[config.mk]
export PLATFORM = ihp-sg13g2
export DESIGN_NAME = vga_480p_capture_flat
export DESIGN_NICKNAME = d
export VERILOG_FILES = /design/src/rtl/vga_480p_capture_if.sv /design/src/rtl/vga_480p_capture.sv /design/src/flat_wrapper.sv
export SDC_FILE = /design/constraint.sdc
export NUM_CORES = 1
export LEC_CHECK = 0
export BUFFER_PORTS_ARGS = -buffer_cell sg13g2_buf_4
export CAP_MARGIN = 20
export CELL_PAD_IN_SITES_DETAIL_PLACEMENT = 1
export CELL_PAD_IN_SITES_GLOBAL_PLACEMENT = 1
export CORE_ASPECT_RATIO = 0.5
export CORE_MARGIN = 20
export CORE_UTILIZATION = 41
export CTS_BUF_LIST = sg13g2_buf_4
export CTS_CLUSTER_SIZE = 5
export DETAILED_ROUTE_END_ITERATION = 8
export GPL_TIMING_DRIVEN = 0
export PLACE_DENSITY_LB_ADDON = 0.1
export SYNTH_ARGS = -nofsm -noshare
export SYNTH_HDL_FRONTEND = slang
export SYNTH_SLANG_ARGS = --single-unit
export TNS_END_PERCENT = 5
[constraint.sdc]
create_clock -name clk27 -period 1.28 [get_ports clk27]
set_input_delay 0.128 -clock clk27 [delete_from_list [all_inputs] [get_ports clk27]]
set_output_delay 0.128 -clock clk27 [all_outputs]
set_load 0.02 [all_outputs]
[src/rtl/vga_480p_capture_if.sv]
// Video timing link from the 480p source into the capture block: syncs, active qualifier and pixel data.
interface vga_480p_capture_if;
    logic       hsync;
    logic       vsync;
    logic       href;
    logic [8:0] data;

    modport master (output hsync, vsync, href, data);
    modport slave  (input  hsync, vsync, href, data);
endinterface

[src/rtl/vga_480p_capture.sv]
// 480p capture: samples the timing link, checks the active window and writes pixels in raster order.
// Optional feature: define CAPTURE_CHECKSUM_EN to add a per-frame 16-bit checksum of written pixel data.
module vga_480p_capture #(
    parameter int ACT_PIXELS   = 640,
    parameter int ACT_LINES    = 480,
    parameter int HREF_TO_DATA = 1,
    parameter int TIMEOUT      = 2048
) (
    input  logic              clk27,
    input  logic              reset,
    vga_480p_capture_if.slave vid,
    output logic              wr_en,
    output logic [18:0]       wr_addr,
    output logic [8:0]        wr_data,
    output logic              frame_start,
    output logic              frame_done,
    output logic              frame_ok,
    output logic              locked,
    output logic              err_pixels,
    output logic              err_lines,
    output logic              err_overflow,
    output logic [11:0]       pix_meas,
`ifdef CAPTURE_CHECKSUM_EN
    output logic [15:0]       checksum,
`endif
    output logic [11:0]       line_meas
);
    localparam logic [18:0] LAST_INDEX = 19'(ACT_PIXELS * ACT_LINES);
    localparam logic [11:0] PIX_EXP    = 12'(ACT_PIXELS);
    localparam logic [11:0] LINE_EXP   = 12'(ACT_LINES);
    localparam logic [11:0] WD_LAST    = 12'(TIMEOUT - 1);

    typedef enum logic {SEARCH, CAPTURE} state_t;
    state_t state_q, state_d;

    function automatic logic [11:0] sat_inc(input logic [11:0] v);
        return (v == 12'hFFF) ? v : v + 12'd1;
    endfunction

    logic       hs1_q, vs1_q, href1_q, href2_q;
    logic       hs_prev_q, vs_prev_q, href_a_prev_q;
    logic [8:0] data1_q;
    logic       href_a, hs_fall, vs_fall, href_fall;

    // NOTE: sequential state uses non-blocking assignments so every register sees pre-edge values.
    always_ff @(posedge clk27 or negedge reset) begin
        if (!reset) begin
            hs1_q         <= 1'b0;
            vs1_q         <= 1'b0;
            href1_q       <= 1'b0;
            href2_q       <= 1'b0;
            data1_q       <= '0;
            hs_prev_q     <= 1'b0;
            vs_prev_q     <= 1'b0;
            href_a_prev_q <= 1'b0;
        end else begin
            hs1_q         <= vid.hsync;
            vs1_q         <= vid.vsync;
            href1_q       <= vid.href;
            data1_q       <= vid.data;
            href2_q       <= href1_q;
            hs_prev_q     <= hs1_q;
            vs_prev_q     <= vs1_q;
            href_a_prev_q <= href_a;
        end
    end

    // The href falling edge is taken on the data-aligned href so the last pixel is counted first.
    assign href_a    = (HREF_TO_DATA != 0) ? href2_q : href1_q;
    assign hs_fall   = hs_prev_q & ~hs1_q;
    assign vs_fall   = vs_prev_q & ~vs1_q;
    assign href_fall = href_a_prev_q & ~href_a;

    logic [18:0] pix_index_q, wr_addr_q;
    logic [8:0]  wr_data_q;
    logic [11:0] line_len_q, line_cnt_q, wd_q, pix_meas_q, line_meas_q;
    logic [1:0]  good_cnt_q;
    logic        wr_en_q, frame_start_q, frame_done_q, frame_ok_q;
    logic        err_pixels_q, err_lines_q, err_overflow_q;

    always_ff @(posedge clk27 or negedge reset) begin
        if (!reset) state_q <= SEARCH;
        else        state_q <= state_d;
    end

    logic do_write, do_ovf, do_count, do_line, do_close, do_start, do_timeout;

    // NOTE: every always_comb output is defaulted first so no path can infer a latch.
    always_comb begin
        do_write   = 1'b0;
        do_ovf     = 1'b0;
        do_count   = 1'b0;
        do_line    = 1'b0;
        do_close   = 1'b0;
        do_start   = 1'b0;
        do_timeout = 1'b0;
        unique case (state_q)
            SEARCH:  do_start = vs_fall;
            CAPTURE: begin
                do_timeout = (wd_q == WD_LAST) && !hs_fall && !vs_fall;
                do_close   = vs_fall;
                do_start   = vs_fall;
                if (!do_timeout) begin
                    do_line  = href_fall;
                    do_count = href_a && !vs_fall;
                    do_write = do_count && (pix_index_q != LAST_INDEX);
                    do_ovf   = do_count && (pix_index_q == LAST_INDEX);
                end
            end
        endcase
    end

    always_comb begin
        state_d = state_q;
        unique case (state_q)
            SEARCH:  if (vs_fall)    state_d = CAPTURE;
            CAPTURE: if (do_timeout) state_d = SEARCH;
        endcase
    end

    // A line ending in the closing cycle still belongs to the frame being closed.
    logic [11:0] line_cnt_close;
    logic        err_pix_close, lines_bad, close_ok;
    assign line_cnt_close = do_line ? sat_inc(line_cnt_q) : line_cnt_q;
    assign err_pix_close  = err_pixels_q | (do_line && (line_len_q != PIX_EXP));
    assign lines_bad      = (line_cnt_close != LINE_EXP);
    assign close_ok       = !(err_pix_close | err_overflow_q | lines_bad);

    always_ff @(posedge clk27 or negedge reset) begin
        if (!reset) begin
            wr_en_q        <= 1'b0;
            wr_addr_q      <= '0;
            wr_data_q      <= '0;
            pix_index_q    <= '0;
            line_len_q     <= '0;
            line_cnt_q     <= '0;
            wd_q           <= '0;
            pix_meas_q     <= '0;
            line_meas_q    <= '0;
            good_cnt_q     <= '0;
            frame_start_q  <= 1'b0;
            frame_done_q   <= 1'b0;
            frame_ok_q     <= 1'b0;
            err_pixels_q   <= 1'b0;
            err_lines_q    <= 1'b0;
            err_overflow_q <= 1'b0;
        end else begin
            wr_en_q       <= do_write;
            frame_start_q <= do_start;
            frame_done_q  <= do_close;
            if (do_write) begin
                wr_addr_q   <= pix_index_q;
                wr_data_q   <= data1_q;
                pix_index_q <= pix_index_q + 19'd1;
            end
            if (do_ovf)   err_overflow_q <= 1'b1;
            if (do_count) line_len_q <= sat_inc(line_len_q);
            if (do_line) begin
                pix_meas_q <= line_len_q;
                line_cnt_q <= sat_inc(line_cnt_q);
                line_len_q <= '0;
                if (line_len_q != PIX_EXP) err_pixels_q <= 1'b1;
            end
            if (do_close) begin
                line_meas_q <= line_cnt_close;
                frame_ok_q  <= close_ok;
                err_lines_q <= lines_bad;
                if (!close_ok)                good_cnt_q <= 2'd0;
                else if (good_cnt_q != 2'd2)  good_cnt_q <= good_cnt_q + 2'd1;
            end
            if (do_timeout) good_cnt_q <= 2'd0;
            if (do_start) begin
                pix_index_q    <= '0;
                line_cnt_q     <= '0;
                line_len_q     <= '0;
                err_pixels_q   <= 1'b0;
                err_overflow_q <= 1'b0;
            end
            if (state_q == CAPTURE && !hs_fall && !do_timeout) wd_q <= sat_inc(wd_q);
            else                                               wd_q <= '0;
        end
    end

`ifdef CAPTURE_CHECKSUM_EN
    logic [15:0] sum_q, checksum_q;
    always_ff @(posedge clk27 or negedge reset) begin
        if (!reset) begin
            sum_q      <= '0;
            checksum_q <= '0;
        end else begin
            if (do_close)      checksum_q <= sum_q;
            if (do_start)      sum_q <= '0;
            else if (do_write) sum_q <= sum_q + {7'd0, data1_q};
        end
    end
    assign checksum = checksum_q;
`endif

    assign wr_en        = wr_en_q;
    assign wr_addr      = wr_addr_q;
    assign wr_data      = wr_data_q;
    assign frame_start  = frame_start_q;
    assign frame_done   = frame_done_q;
    assign frame_ok     = frame_ok_q;
    assign locked       = (good_cnt_q == 2'd2);
    assign err_pixels   = err_pixels_q;
    assign err_lines    = err_lines_q;
    assign err_overflow = err_overflow_q;
    assign pix_meas     = pix_meas_q;
    assign line_meas    = line_meas_q;
endmodule

[src/flat_wrapper.sv]
// flat-port wrapper written by rule: the top's interface ports become plain ports
module vga_480p_capture_flat 
#(
    parameter int ACT_PIXELS   = 640,
    parameter int ACT_LINES    = 480,
    parameter int HREF_TO_DATA = 1,
    parameter int TIMEOUT      = 2048
)
  (clk27, reset, wr_en, wr_addr, wr_data, frame_start, frame_done, frame_ok, locked, err_pixels, err_lines, err_overflow, pix_meas, line_meas, vid_hsync, vid_vsync, vid_href, vid_data);
  vga_480p_capture_if vid_i ();
  input  logic clk27;
  input  logic reset;
  output logic wr_en;
  output logic [18:0] wr_addr;
  output logic [8:0] wr_data;
  output logic frame_start;
  output logic frame_done;
  output logic frame_ok;
  output logic locked;
  output logic err_pixels;
  output logic err_lines;
  output logic err_overflow;
  output logic [11:0] pix_meas;
  output logic [11:0] line_meas;
  input wire logic [$bits(vid_i.hsync)-1:0] vid_hsync;
  input wire logic [$bits(vid_i.vsync)-1:0] vid_vsync;
  input wire logic [$bits(vid_i.href)-1:0] vid_href;
  input wire logic [$bits(vid_i.data)-1:0] vid_data;
  assign vid_i.hsync = vid_hsync;
  assign vid_i.vsync = vid_vsync;
  assign vid_i.href = vid_href;
  assign vid_i.data = vid_data;
  vga_480p_capture #(.ACT_PIXELS(ACT_PIXELS), .ACT_LINES(ACT_LINES), .HREF_TO_DATA(HREF_TO_DATA), .TIMEOUT(TIMEOUT)) u_core (.clk27(clk27), .reset(reset), .vid(vid_i), .wr_en(wr_en), .wr_addr(wr_addr), .wr_data(wr_data), .frame_start(frame_start), .frame_done(frame_done), .frame_ok(frame_ok), .locked(locked), .err_pixels(err_pixels), .err_lines(err_lines), .err_overflow(err_overflow), .pix_meas(pix_meas), .line_meas(line_meas));
endmodule
==> results of run 1 <==
[layout make-up]
cell class,instances,area [µm²],area share
plain buffers,36,517,0.0366
clock buffers,49,711,0.0503
clock inverters,5,27.2,0.00193
inverters,15,83.5,0.00591
multi-input cells,339,4000,0.283
flip-flops and latches,133,6530,0.462
repair buffers,159,2260,0.160
[stage by stage]
stage	instance area [µm²]	util	total power, µW	hold slack (ns)	instances
detailed placement	12300	0.487	6860	0.185	643
global placement	12000	0.474	6810	0.186	600
CTS	14000	0.555	9540	0.101	734
floorplan	10900	-	6480	0.160	527
global route	14100	0.558	9850	0.0710	736
finish	14100	0.558	9520	0.109	736
[state kept, by name (all words and copies together), names as in the netlist, 2 cells and up]
signal              count
u_core.data1_q          9
u_core.good_cnt_q       2
u_core.wr_data          9
u_core.wd_q            12
u_core.line_meas       12
u_core.pix_meas        12
u_core.pix_index_q     19
u_core.wr_addr         19
u_core.line_len_q      12
u_core.line_cnt_q      12
[cell usage after synthesis (all sizes together) (5+ instances only)]
library cell,instances,area (µm²)
dfrbpq,133,6520
nor2,57,425
mux2,56,1020
buf,40,508
nand2,31,225
nand3,22,200
xor2,20,290
nand4,19,207
nor3,18,171
inv,15,81.6
nor4,15,185
o21ai,15,136
nor2b,14,131
a21oi,13,118
xnor2,13,189
and2,12,109
and4,10,149
and3,5,63.5
nand3b,5,63.5
[cells by family (layout without fill, tap and decap cells)]
| group | Yosys count | in the layout | share of synthesized area |
|---|---|---|---|
| compound gates | 36 | 36 | 0.0322 |
| xor+xnor | 33 | 33 | 0.0438 |
| buf+inv | 55 | 264 | 0.0539 |
| flops | 133 | 133 | 0.595 |
| mux | 56 | 56 | 0.0928 |
| simple gates | 214 | 214 | 0.182 |
[cells in the final DEF (no fill, tap or decap), drive strengths merged, types with 15 or more instances in the layout]
master,instances
nor2,57
dfrbpq,133
xor2,20
nand3,22
mux2,56
nor3,18
nand2,31
o21ai,15
inv,20
buf,232
nor4,15
nand4,19
[timing repair]
action,4_1_cts,5_1_grt
hold buffers,12,0
resized for setup,93,20
setup buffers,29,6
endpoints found under the setup margin,117,115
endpoints found under the hold margin,12,0
pin swaps,42,15
[worst reg2reg max path, delay by kind of cell, from the launching register on]
family,cells,stage delay [ns]
and+or+nand+nor,3,0.48
buffers and inverters,4,0.34
AOI/OAI and AO/OA,3,0.38
DFF,1,0.19
[power by group through the flow]
stage | Sequential, µW | Combinational, µW | Clock [µW]
final | 6050 | 892 | 2570
after global routing | 6070 | 967 | 2820
after CTS | 6040 | 899 | 2600
after detailed placement | 6110 | 748 | 0
after global placement | 6110 | 705 | 0
after floorplan | 6150 | 336 | 0
[final timing paths]
| check | end | slack [ns] | startpoint |
|---|---|---|---|
| min in group clk27 | u_core.href2_q$_DFF_PN0_ | 0.19 | u_core.href1_q$_DFF_PN0_ |
| worst min-delay path | u_core.pix_meas[10]$_DFFE_PN0P_ | 0.11 | reset |
| worst max register to register | u_core.good_cnt_q[0]$_DFFE_PN0P_ | -0.23 | u_core.wd_q[1]$_DFFE_PN0P_ |
| max in group asynchronous | u_core.pix_index_q[3]$_DFFE_PN0P_ | 0.57 | reset |
| worst max-delay path | u_core.good_cnt_q[0]$_DFFE_PN0P_ | -0.23 | u_core.wd_q[1]$_DFFE_PN0P_ |
| worst min register to register | u_core.href2_q$_DFF_PN0_ | 0.19 | u_core.href1_q$_DFF_PN0_ |
[routing by layer]
metal	GRT usage	part of all wire
Metal5	0	0
Metal3	0.108	0.42
Metal4	0	0.0064
Metal2	0.183	0.58
==> impl_metrics.tcl, run 1 <==
set metrics [dict create \
    die-area_mm2 0.0422 \
    path_max_fanout 8 \
    viasPerCell 6.02 \
    synthFlopType "dfrbpq_1" \
    p_int_uw 7830 \
    hp-class "input port to asynchronous set/reset pin" \
    final_nets 747 \
    clk_latency_ns 0.39 \
    fp.dieH_um 156 \
    hpwl_mm 15.3 \
    synthesis.nets 541 \
    cts_buffer_depth 3 \
    ys_warn_count 1 \
    cts-buffers-inserted 49 \
    hold_viol 0 \
    critPathRequiredTime_ns 1.54 \
    p_clk_frac 0.270 \
    fanout_violations 1 \
    yosysSeqAreaShare 0.595 \
    overflow 0 \
    metal2_length_mm 12.7 \
    finalSetupTns_ns -14.36 \
    cts_root_buffer "buf_4" \
    metal3_length_mm 9.26 \
    cts_max_level 5 \
    power_density_mw_per_mm2 674 \
    grt_pass1_vias 4893 \
    path_clk_slew_ns 0.04 \
    critPathArrivalTime_ns 1.78 \
    grt_first_pass_wirelength_mm 34.7 \
    p_sw_uw 1680 \
    cpPeakStageDelay_ns 0.19 \
    critical-path-slowest-cell "dfrbpq_2" \
    wl_metal4_um 141 \
    start_util 0.432 \
    ant_nets 0 \
    failed_checks "max-fanout violations, negative setup slack" \
    die_w_um 271 \
    drt-total-wl_mm 22.1 \
    synthesis.area_mm2 0.0109 \
    final-setup-viol-count 110 \
    peakVddDrop_v 0.00791 \
    io_pins 74 \
    switching_share 0.177 \
    via_count 4433 \
    skew_ns 0.0150 \
    first_iter_violations 172 \
    rows 29 \
    antenna_found_initial 0 \
    cp-start-kind "flip-flop" \
    setup_slack_ns -0.234 \
    drv_cap 0 \
    n_fill_cell 1520 \
    worst_setup_path_end_kind "flip-flop" \
    portBuffers 73 \
    crit_cells 10 \
    cts_tree "done" \
    grt_usage 0.0706 \
    synthCells 527 \
    pre_cts_ws_ns -0.962 \
    cp_top_family "simple AND/OR/NAND/NOR gates" \
    grt_max_degree 17 \
    cp_cell_sequence "and4_2 -> and4_2 -> buf_8 -> buf_16 -> nand3_1 -> buf_4 -> buf_8 -> a21o_1 -> a22oi_1 -> a21o_1" \
    outcome "complete, but fails checks" \
    ys_ff_latch 133 \
    seqPwrFrac 0.636 \
    drcViolationCount 0 \
    gp_congestion 0.464 \
    cp_num_buf_inv 4 \
    rsz0062_at_grt "true" \
    n_antenna_cell 0 \
    nWellTaps 0 \
    core_mm2 0.0253 \
    drv_slew 0 \
    max_freq_ghz 0.661 \
    rr_worst_depth 10 \
    slew_headroom 0.897 \
    synth_cell_types 34 \
    comb_power_share 0.094 \
    period_minus_slack_ns 1.51 \
    area_delta_synth_final_pct 29.1 \
    drive_above_1_share 0.303 \
    critPathKind "flip-flop to flip-flop" \
    fin_crit_sh 1.18 \
    drt_first_pass_iters 4 \
    tightest_slew_ns 0.258 \
    power_leakage_uw 0.746 \
    clock-sinks 133 \
    avgSynthCellArea_um2 20.8 \
    wl_per_cell_um 30.1 \
]
(Power assumes the default switching activity.)
==> run 2: changes to the inputs <==
BUFFER_PORTS_ARGS = -buffer_cell sg13g2_buf_2   (was -buffer_cell sg13g2_buf_4)
PLACE_DENSITY = 0.72   (was not set)
PLACE_DENSITY_LB_ADDON = not set   (was 0.1)
==> run 2 against run 1 <==
  * The run still ends with max-fanout violations, negative setup slack unresolved
  * Clock power shrank 2%
  * First-iteration DRC count grew 19%
  * Core utilization shrank 1.5 points
  * Fmax shrank 0.42%
  * Via count grew 0.50%
  * Critical path depth grew 1
  * Sequential power is essentially flat
  * Die area is the same
  * Clock-buffer cell count is the same
  * Design area shrank 2.8%
  * Critical path type unchanged
  * Largest cell class unchanged
==> impl_metrics.tcl, run 2 (synthesis gave the netlist of run 1 again) <==
set metrics [dict create \
    critPathArrivalTime_ns 1.78 \
    path_clk_slew_ns 0.04 \
    area_delta_synth_final_pct 25.5 \
    skew_ns 0.0143 \
    cts-buffers-inserted 49 \
    top_layer "Metal4" \
    start_util 0.432 \
    die-area_mm2 0.0422 \
    final_common_cell "dfrbpq_1" \
    io_pins 74 \
    slew_headroom 0.902 \
    fanout_violations 1 \
    metal3_length_mm 9.04 \
    cts_root_buffer "buf_4" \
    failed_checks "max-fanout violations, negative setup slack" \
    cp_cell_sequence "and4_2 -> and4_2 -> buf_8 -> buf_16 -> and3_1 -> buf_8 -> buf_16 -> buf_16 -> o21ai_1 -> a22oi_1 -> a21o_1" \
    via_count 4455 \
    cts_tree "done" \
    drv_slew 0 \
    whs_ns 0.191 \
    pre_cts_ws_ns -0.979 \
    grt_usage 0.0685 \
    cts_max_level 5 \
    cts_buffer_depth 3 \
    drt-total-wl_mm 21.9 \
    overflow 0 \
    power_leakage_uw 0.759 \
    worst_setup_path_end_kind "flip-flop" \
    grt_first_pass_wirelength_mm 33.6 \
    min_to "u_core.href2_q$_DFF_PN0_" \
    viasPerCell 6.09 \
    fin_crit_sh 1.19 \
    min_from "u_core.href1_q$_DFF_PN0_" \
    tightest_slew_ns 0.246 \
    nWellTaps 0 \
    r2r_end "u_core.good_cnt_q[0]$_DFFE_PN0P_" \
    outcome "complete, but fails checks" \
    first_iter_violations 204 \
    metal2_length_mm 12.7 \
    n_antenna_cell 0 \
    hp-class "flip-flop to flip-flop" \
    final_nets 742 \
    gp_congestion 0.461 \
    die_w_um 271 \
    cp-start-kind "flip-flop" \
    final_cell_mix "122 x dfrbpq_1, 89 x buf_2, 56 x buf_1, 56 x mux2_1, 55 x buf_4" \
    rr_startpoint "u_core.wd_q[0]$_DFFE_PN0P_" \
    grt_max_degree 17 \
    max_freq_ghz 0.658 \
    critPathRequiredTime_ns 1.54 \
    rows 29 \
    grt_pass1_vias 4822 \
    hpwl_mm 15.5 \
    path_max_fanout 8 \
    crit_path_frequent_cell "buf_16" \
    setup_slack_ns -0.240 \
    power_density_mw_per_mm2 683 \
    drv_cap 0 \
    period_minus_slack_ns 1.52 \
    rsz0062_at_grt "true" \
    ant_nets 0 \
    cpPeakStageDelay_ns 0.19 \
    final-setup-viol-count 101 \
    wl_per_cell_um 29.9 \
    antenna_found_initial 0 \
    peakVddDrop_v 0.00833 \
    hold_depth 0 \
    wl_metal4_um 147 \
    drt_first_pass_iters 4 \
    hold_viol 0 \
    drive_above_1_share 0.300 \
    final_util 0.543 \
    clock-sinks 133 \
    rr_worst_depth 11 \
    critPathKind "flip-flop to flip-flop" \
    portBuffers 73 \
    drcViolationCount 0 \
    clk_latency_ns 0.39 \
    fp.dieH_um 156 \
    core_mm2 0.0253 \
    critical-path-slowest-cell "dfrbpq_1" \
    reg2reg_slack_ns -0.24 \
]
==> run 2: cell count changes in the layout (fill, tap and decap cells not counted), sizes merged <==
cell  before  now
buf      232  227
==> run 2: worst max-delay path: cells and delay by family (launching register included) <==
kind	cells	cell delay [ns]
and+or+nand+nor	3	0.50
buffers and inverters	5	0.38
AOI/OAI and AO/OA	3	0.33
DFF	1	0.19
==> run 2: report_power, final <==
group	switching, µW	total, µW	internal [µW]
sequential	113	6050	5940
combinational	407	818	411
clock	1100	2510	1410
==> run 2: worst max-delay path by stage <==
stage                                    start                               end  slack [ns]  cells after the start
finish              u_core.wd_q[0]$_DFFE_PN0P_  u_core.good_cnt_q[0]$_DFFE_PN0P_       -0.24                     11
global route        u_core.wd_q[0]$_DFFE_PN0P_   u_core.line_meas[6]$_DFFE_PN0P_       -0.29                     11
CTS                 u_core.wd_q[1]$_DFFE_PN0P_   u_core.line_meas[6]$_DFFE_PN0P_       -0.24                     11
detailed placement  u_core.wd_q[7]$_DFFE_PN0P_    u_core.wr_addr[16]$_DFFE_PN0P_       -0.98                     11
global placement                         reset    u_core.wr_addr[12]$_DFFE_PN0P_       -0.74                      1
floorplan           u_core.wd_q[2]$_DFFE_PN0P_  u_core.line_len_q[8]$_DFFE_PN0P_       -0.05                     10
==> run 2: final cells by class <==
cell class / instances / area, µm²
repair buffers: 154 / 1880
multi-input cells: 339 / 3990
clock buffers: 49 / 711
flip-flops and latches: 133 / 6540
inverters: 15 / 81.6
plain buffers: 36 / 512
fillers: 1554 / 11600
clock inverters: 5 / 27.2
==> run 2: per-layer routing <==
layer | track usage | up-vias
Metal4 | 0 | 0
Metal2 | 0.180 | 2084
Metal5 | 0 | -
Metal1 | - | 2333
Metal3 | 0.103 | 38
==> run 2: repair_timing <==
action                                 in CTS  in global routing
setup endpoints to repair                 116                116
endpoints found under the hold margin      12                  0
hold buffers                               12                  0
setup buffers                              19                  5
resized for setup                          93                 19
pin swaps                                  30                 17
==> run 2: metrics by stage <==
stage / TNS (ns) / cell area, µm² / total power (µW) / std cells
floorplan: -0.788 / 10900 / 6480 / 527
global placement: -109.80 / 11600 / 6760 / 600
detailed placement: -57.00 / 11900 / 6800 / 645
CTS: -13.05 / 13600 / 9400 / 726
global route: -19.62 / 13700 / 9700 / 731
finish: -12.81 / 13700 / 9380 / 731
==> run 3: changes to the inputs <==
BUFFER_PORTS_ARGS = -buffer_cell sg13g2_buf_1   (was -buffer_cell sg13g2_buf_2)
CORE_MARGIN = 22   (was 20)
==> run 3 against run 2 <==
  * The run still ends with max-fanout violations, negative setup slack unresolved
  * Cell count up 1.6%
  * Combinational power is essentially flat
  * Power is essentially flat
  * Register-to-register slack hardly changed
  * Sequential share of layout area grew 0.17 points
==> impl_metrics.tcl, run 3 (synthesis gave the netlist of run 1 again) <==
set metrics [dict create \
    cts_root_buffer "buf_4" \
    cts_max_level 5 \
    ant_nets 0 \
    drcViolationCount 0 \
    clock-sinks 133 \
    fanout_violations 1 \
    io_pins 74 \
    portBuffers 73 \
    cpPeakStageDelay_ns 0.19 \
    core_mm2 0.0262 \
    cts_tree "done" \
    drv_cap 0 \
    drt_first_pass_iters 4 \
    first_iter_violations 205 \
    hpwl_mm 15.4 \
    final_common_cell "buf_1" \
    cts-buffers-inserted 49 \
    ff_latch_area_mm2 0.00653 \
    slew_headroom 0.901 \
    tightest_slew_ns 0.248 \
    power_density_mw_per_mm2 685 \
    nWellTaps 0 \
    whs_ns 0.199 \
    antenna_found_initial 0 \
    grt_usage 0.0671 \
    finalSetupTns_ns -15.74 \
    reg2reg_slack_ns -0.24 \
    grt_pass1_vias 4943 \
    setup_slack_ns -0.239 \
    rsz0062_at_grt "true" \
    rows 30 \
    worst_setup_path_end_kind "flip-flop" \
    start_util 0.418 \
    hold_viol 0 \
    wl_per_cell_um 30.3 \
    peakVddDrop_v 0.0112 \
    power_leakage_uw 0.808 \
    final_nets 754 \
    crit_path_frequent_cell "buf_16" \
    skew_ns 0.0131 \
    failed_checks "max-fanout violations, negative setup slack" \
    die_w_um 275 \
    path_clk_slew_ns 0.04 \
    cts_buffer_depth 3 \
    critPathArrivalTime_ns 1.77 \
    via_count 4596 \
    multi_input_comb_area_mm2 0.00400 \
    fin_crit_sh 1.19 \
    cp_cell_sequence "and4_2 -> and4_2 -> buf_8 -> buf_16 -> and3_1 -> buf_8 -> buf_16 -> buf_16 -> o21ai_1 -> a22oi_1 -> a21o_1" \
    area_delta_synth_final_pct 25.0 \
    path_max_fanout 8 \
    critical-path-slowest-cell "dfrbpq_1" \
    drv_slew 0 \
    final_cell_mix "140 x buf_1, 123 x dfrbpq_1, 56 x mux2_1" \
    cp-start-kind "flip-flop" \
    grt_first_pass_wirelength_mm 34.8 \
    overflow 0 \
    gp_congestion 0.472 \
    period_minus_slack_ns 1.52 \
    viasPerCell 6.19 \
    die-area_mm2 0.0439 \
    critPathKind "flip-flop to flip-flop" \
    critPathRequiredTime_ns 1.53 \
    clk_latency_ns 0.38 \
    grt_max_degree 17 \
    n_antenna_cell 0 \
    max_freq_ghz 0.659 \
    outcome "complete, but fails checks" \
    final-setup-viol-count 108 \
    n_fill_cell 1634 \
    fp.dieH_um 160 \
    drive_above_1_share 0.195 \
    drt-total-wl_mm 22.5 \
    hp-class "flip-flop to flip-flop" \
]
## run 3: cell types whose count changed in the layout (fill, tap and decap cells not counted), sizes merged
cell / delta
buf: +12
## run 3: worst paths after layout
path | start | to | cells after the start
max | u_core.wd_q[0]$_DFFE_PN0P_ | u_core.good_cnt_q[0]$_DFFE_PN0P_ | 11
min | u_core.href1_q$_DFF_PN0_ | u_core.href2_q$_DFF_PN0_ | 0
max reg2reg | u_core.wd_q[0]$_DFFE_PN0P_ | u_core.good_cnt_q[0]$_DFFE_PN0P_ | 11
min reg2reg | u_core.href1_q$_DFF_PN0_ | u_core.href2_q$_DFF_PN0_ | 0
max in group asynchronous | reset | u_core.vs1_q$_DFF_PN0_ | 5
min in group asynchronous | reset | u_core.line_cnt_q[5]$_DFF_PN0_ | 3
## run 3: cell type report
| cell class | count | area share |
|---|---|---|
| plain buffers | 36 | 0.0388 |
| clock buffers | 49 | 0.0520 |
| clock inverters | 5 | 0.00199 |
| inverters | 15 | 0.00597 |
| multi-input cells | 339 | 0.292 |
| flip-flops and latches | 133 | 0.477 |
| repair buffers | 166 | 0.132 |
## run 3: report_power, final
part / switching (µW) / internal (µW) / total [µW]
Clock: 1100 / 1410 / 2510
Combinational: 416 / 400 / 816
Sequential: 111 / 5940 / 6050
## run 3: routing by layer
layer   wire length (µm)  track usage  up-vias
Metal2             13300        0.176     2187
Metal4               150            0        0
Metal1                 -            -     2365
Metal5                 0            0        -
Metal3              9020        0.101       44
## run 3: repair_timing
item / in CTS / in global routing
pin swaps: 30 / 17
endpoints found under the setup margin: 116 / 115
setup buffers: 31 / 9
gates resized for setup: 88 / 23
hold buffers: 12 / 0
hold endpoints to repair: 12 / 0
## run 3: through the flow
stage	util	power, µW	worst slack [ns]	instance area [µm²]	instances
6_report	0.523	9380	-0.239	13700	743
5_1_grt	0.523	9700	-0.321	13700	743
4_1_cts	0.515	9370	-0.228	13500	737
3_5_place_dp	0.450	6760	-0.969	11800	644
3_3_place_gp	0.438	6760	-2.25	11500	600
2_1_floorplan	-	6480	-0.0504	10900	527
## run 3: worst max-delay path: cells and delay by family, from the launching register on
| kind | cells | cell delay, ns |
|---|---|---|
| buffers and inverters | 5 | 0.37 |
| flip-flops | 1 | 0.19 |
| AND/OR/NAND/NOR | 3 | 0.50 |
| AO/OA/AOI/OAI | 3 | 0.33 |
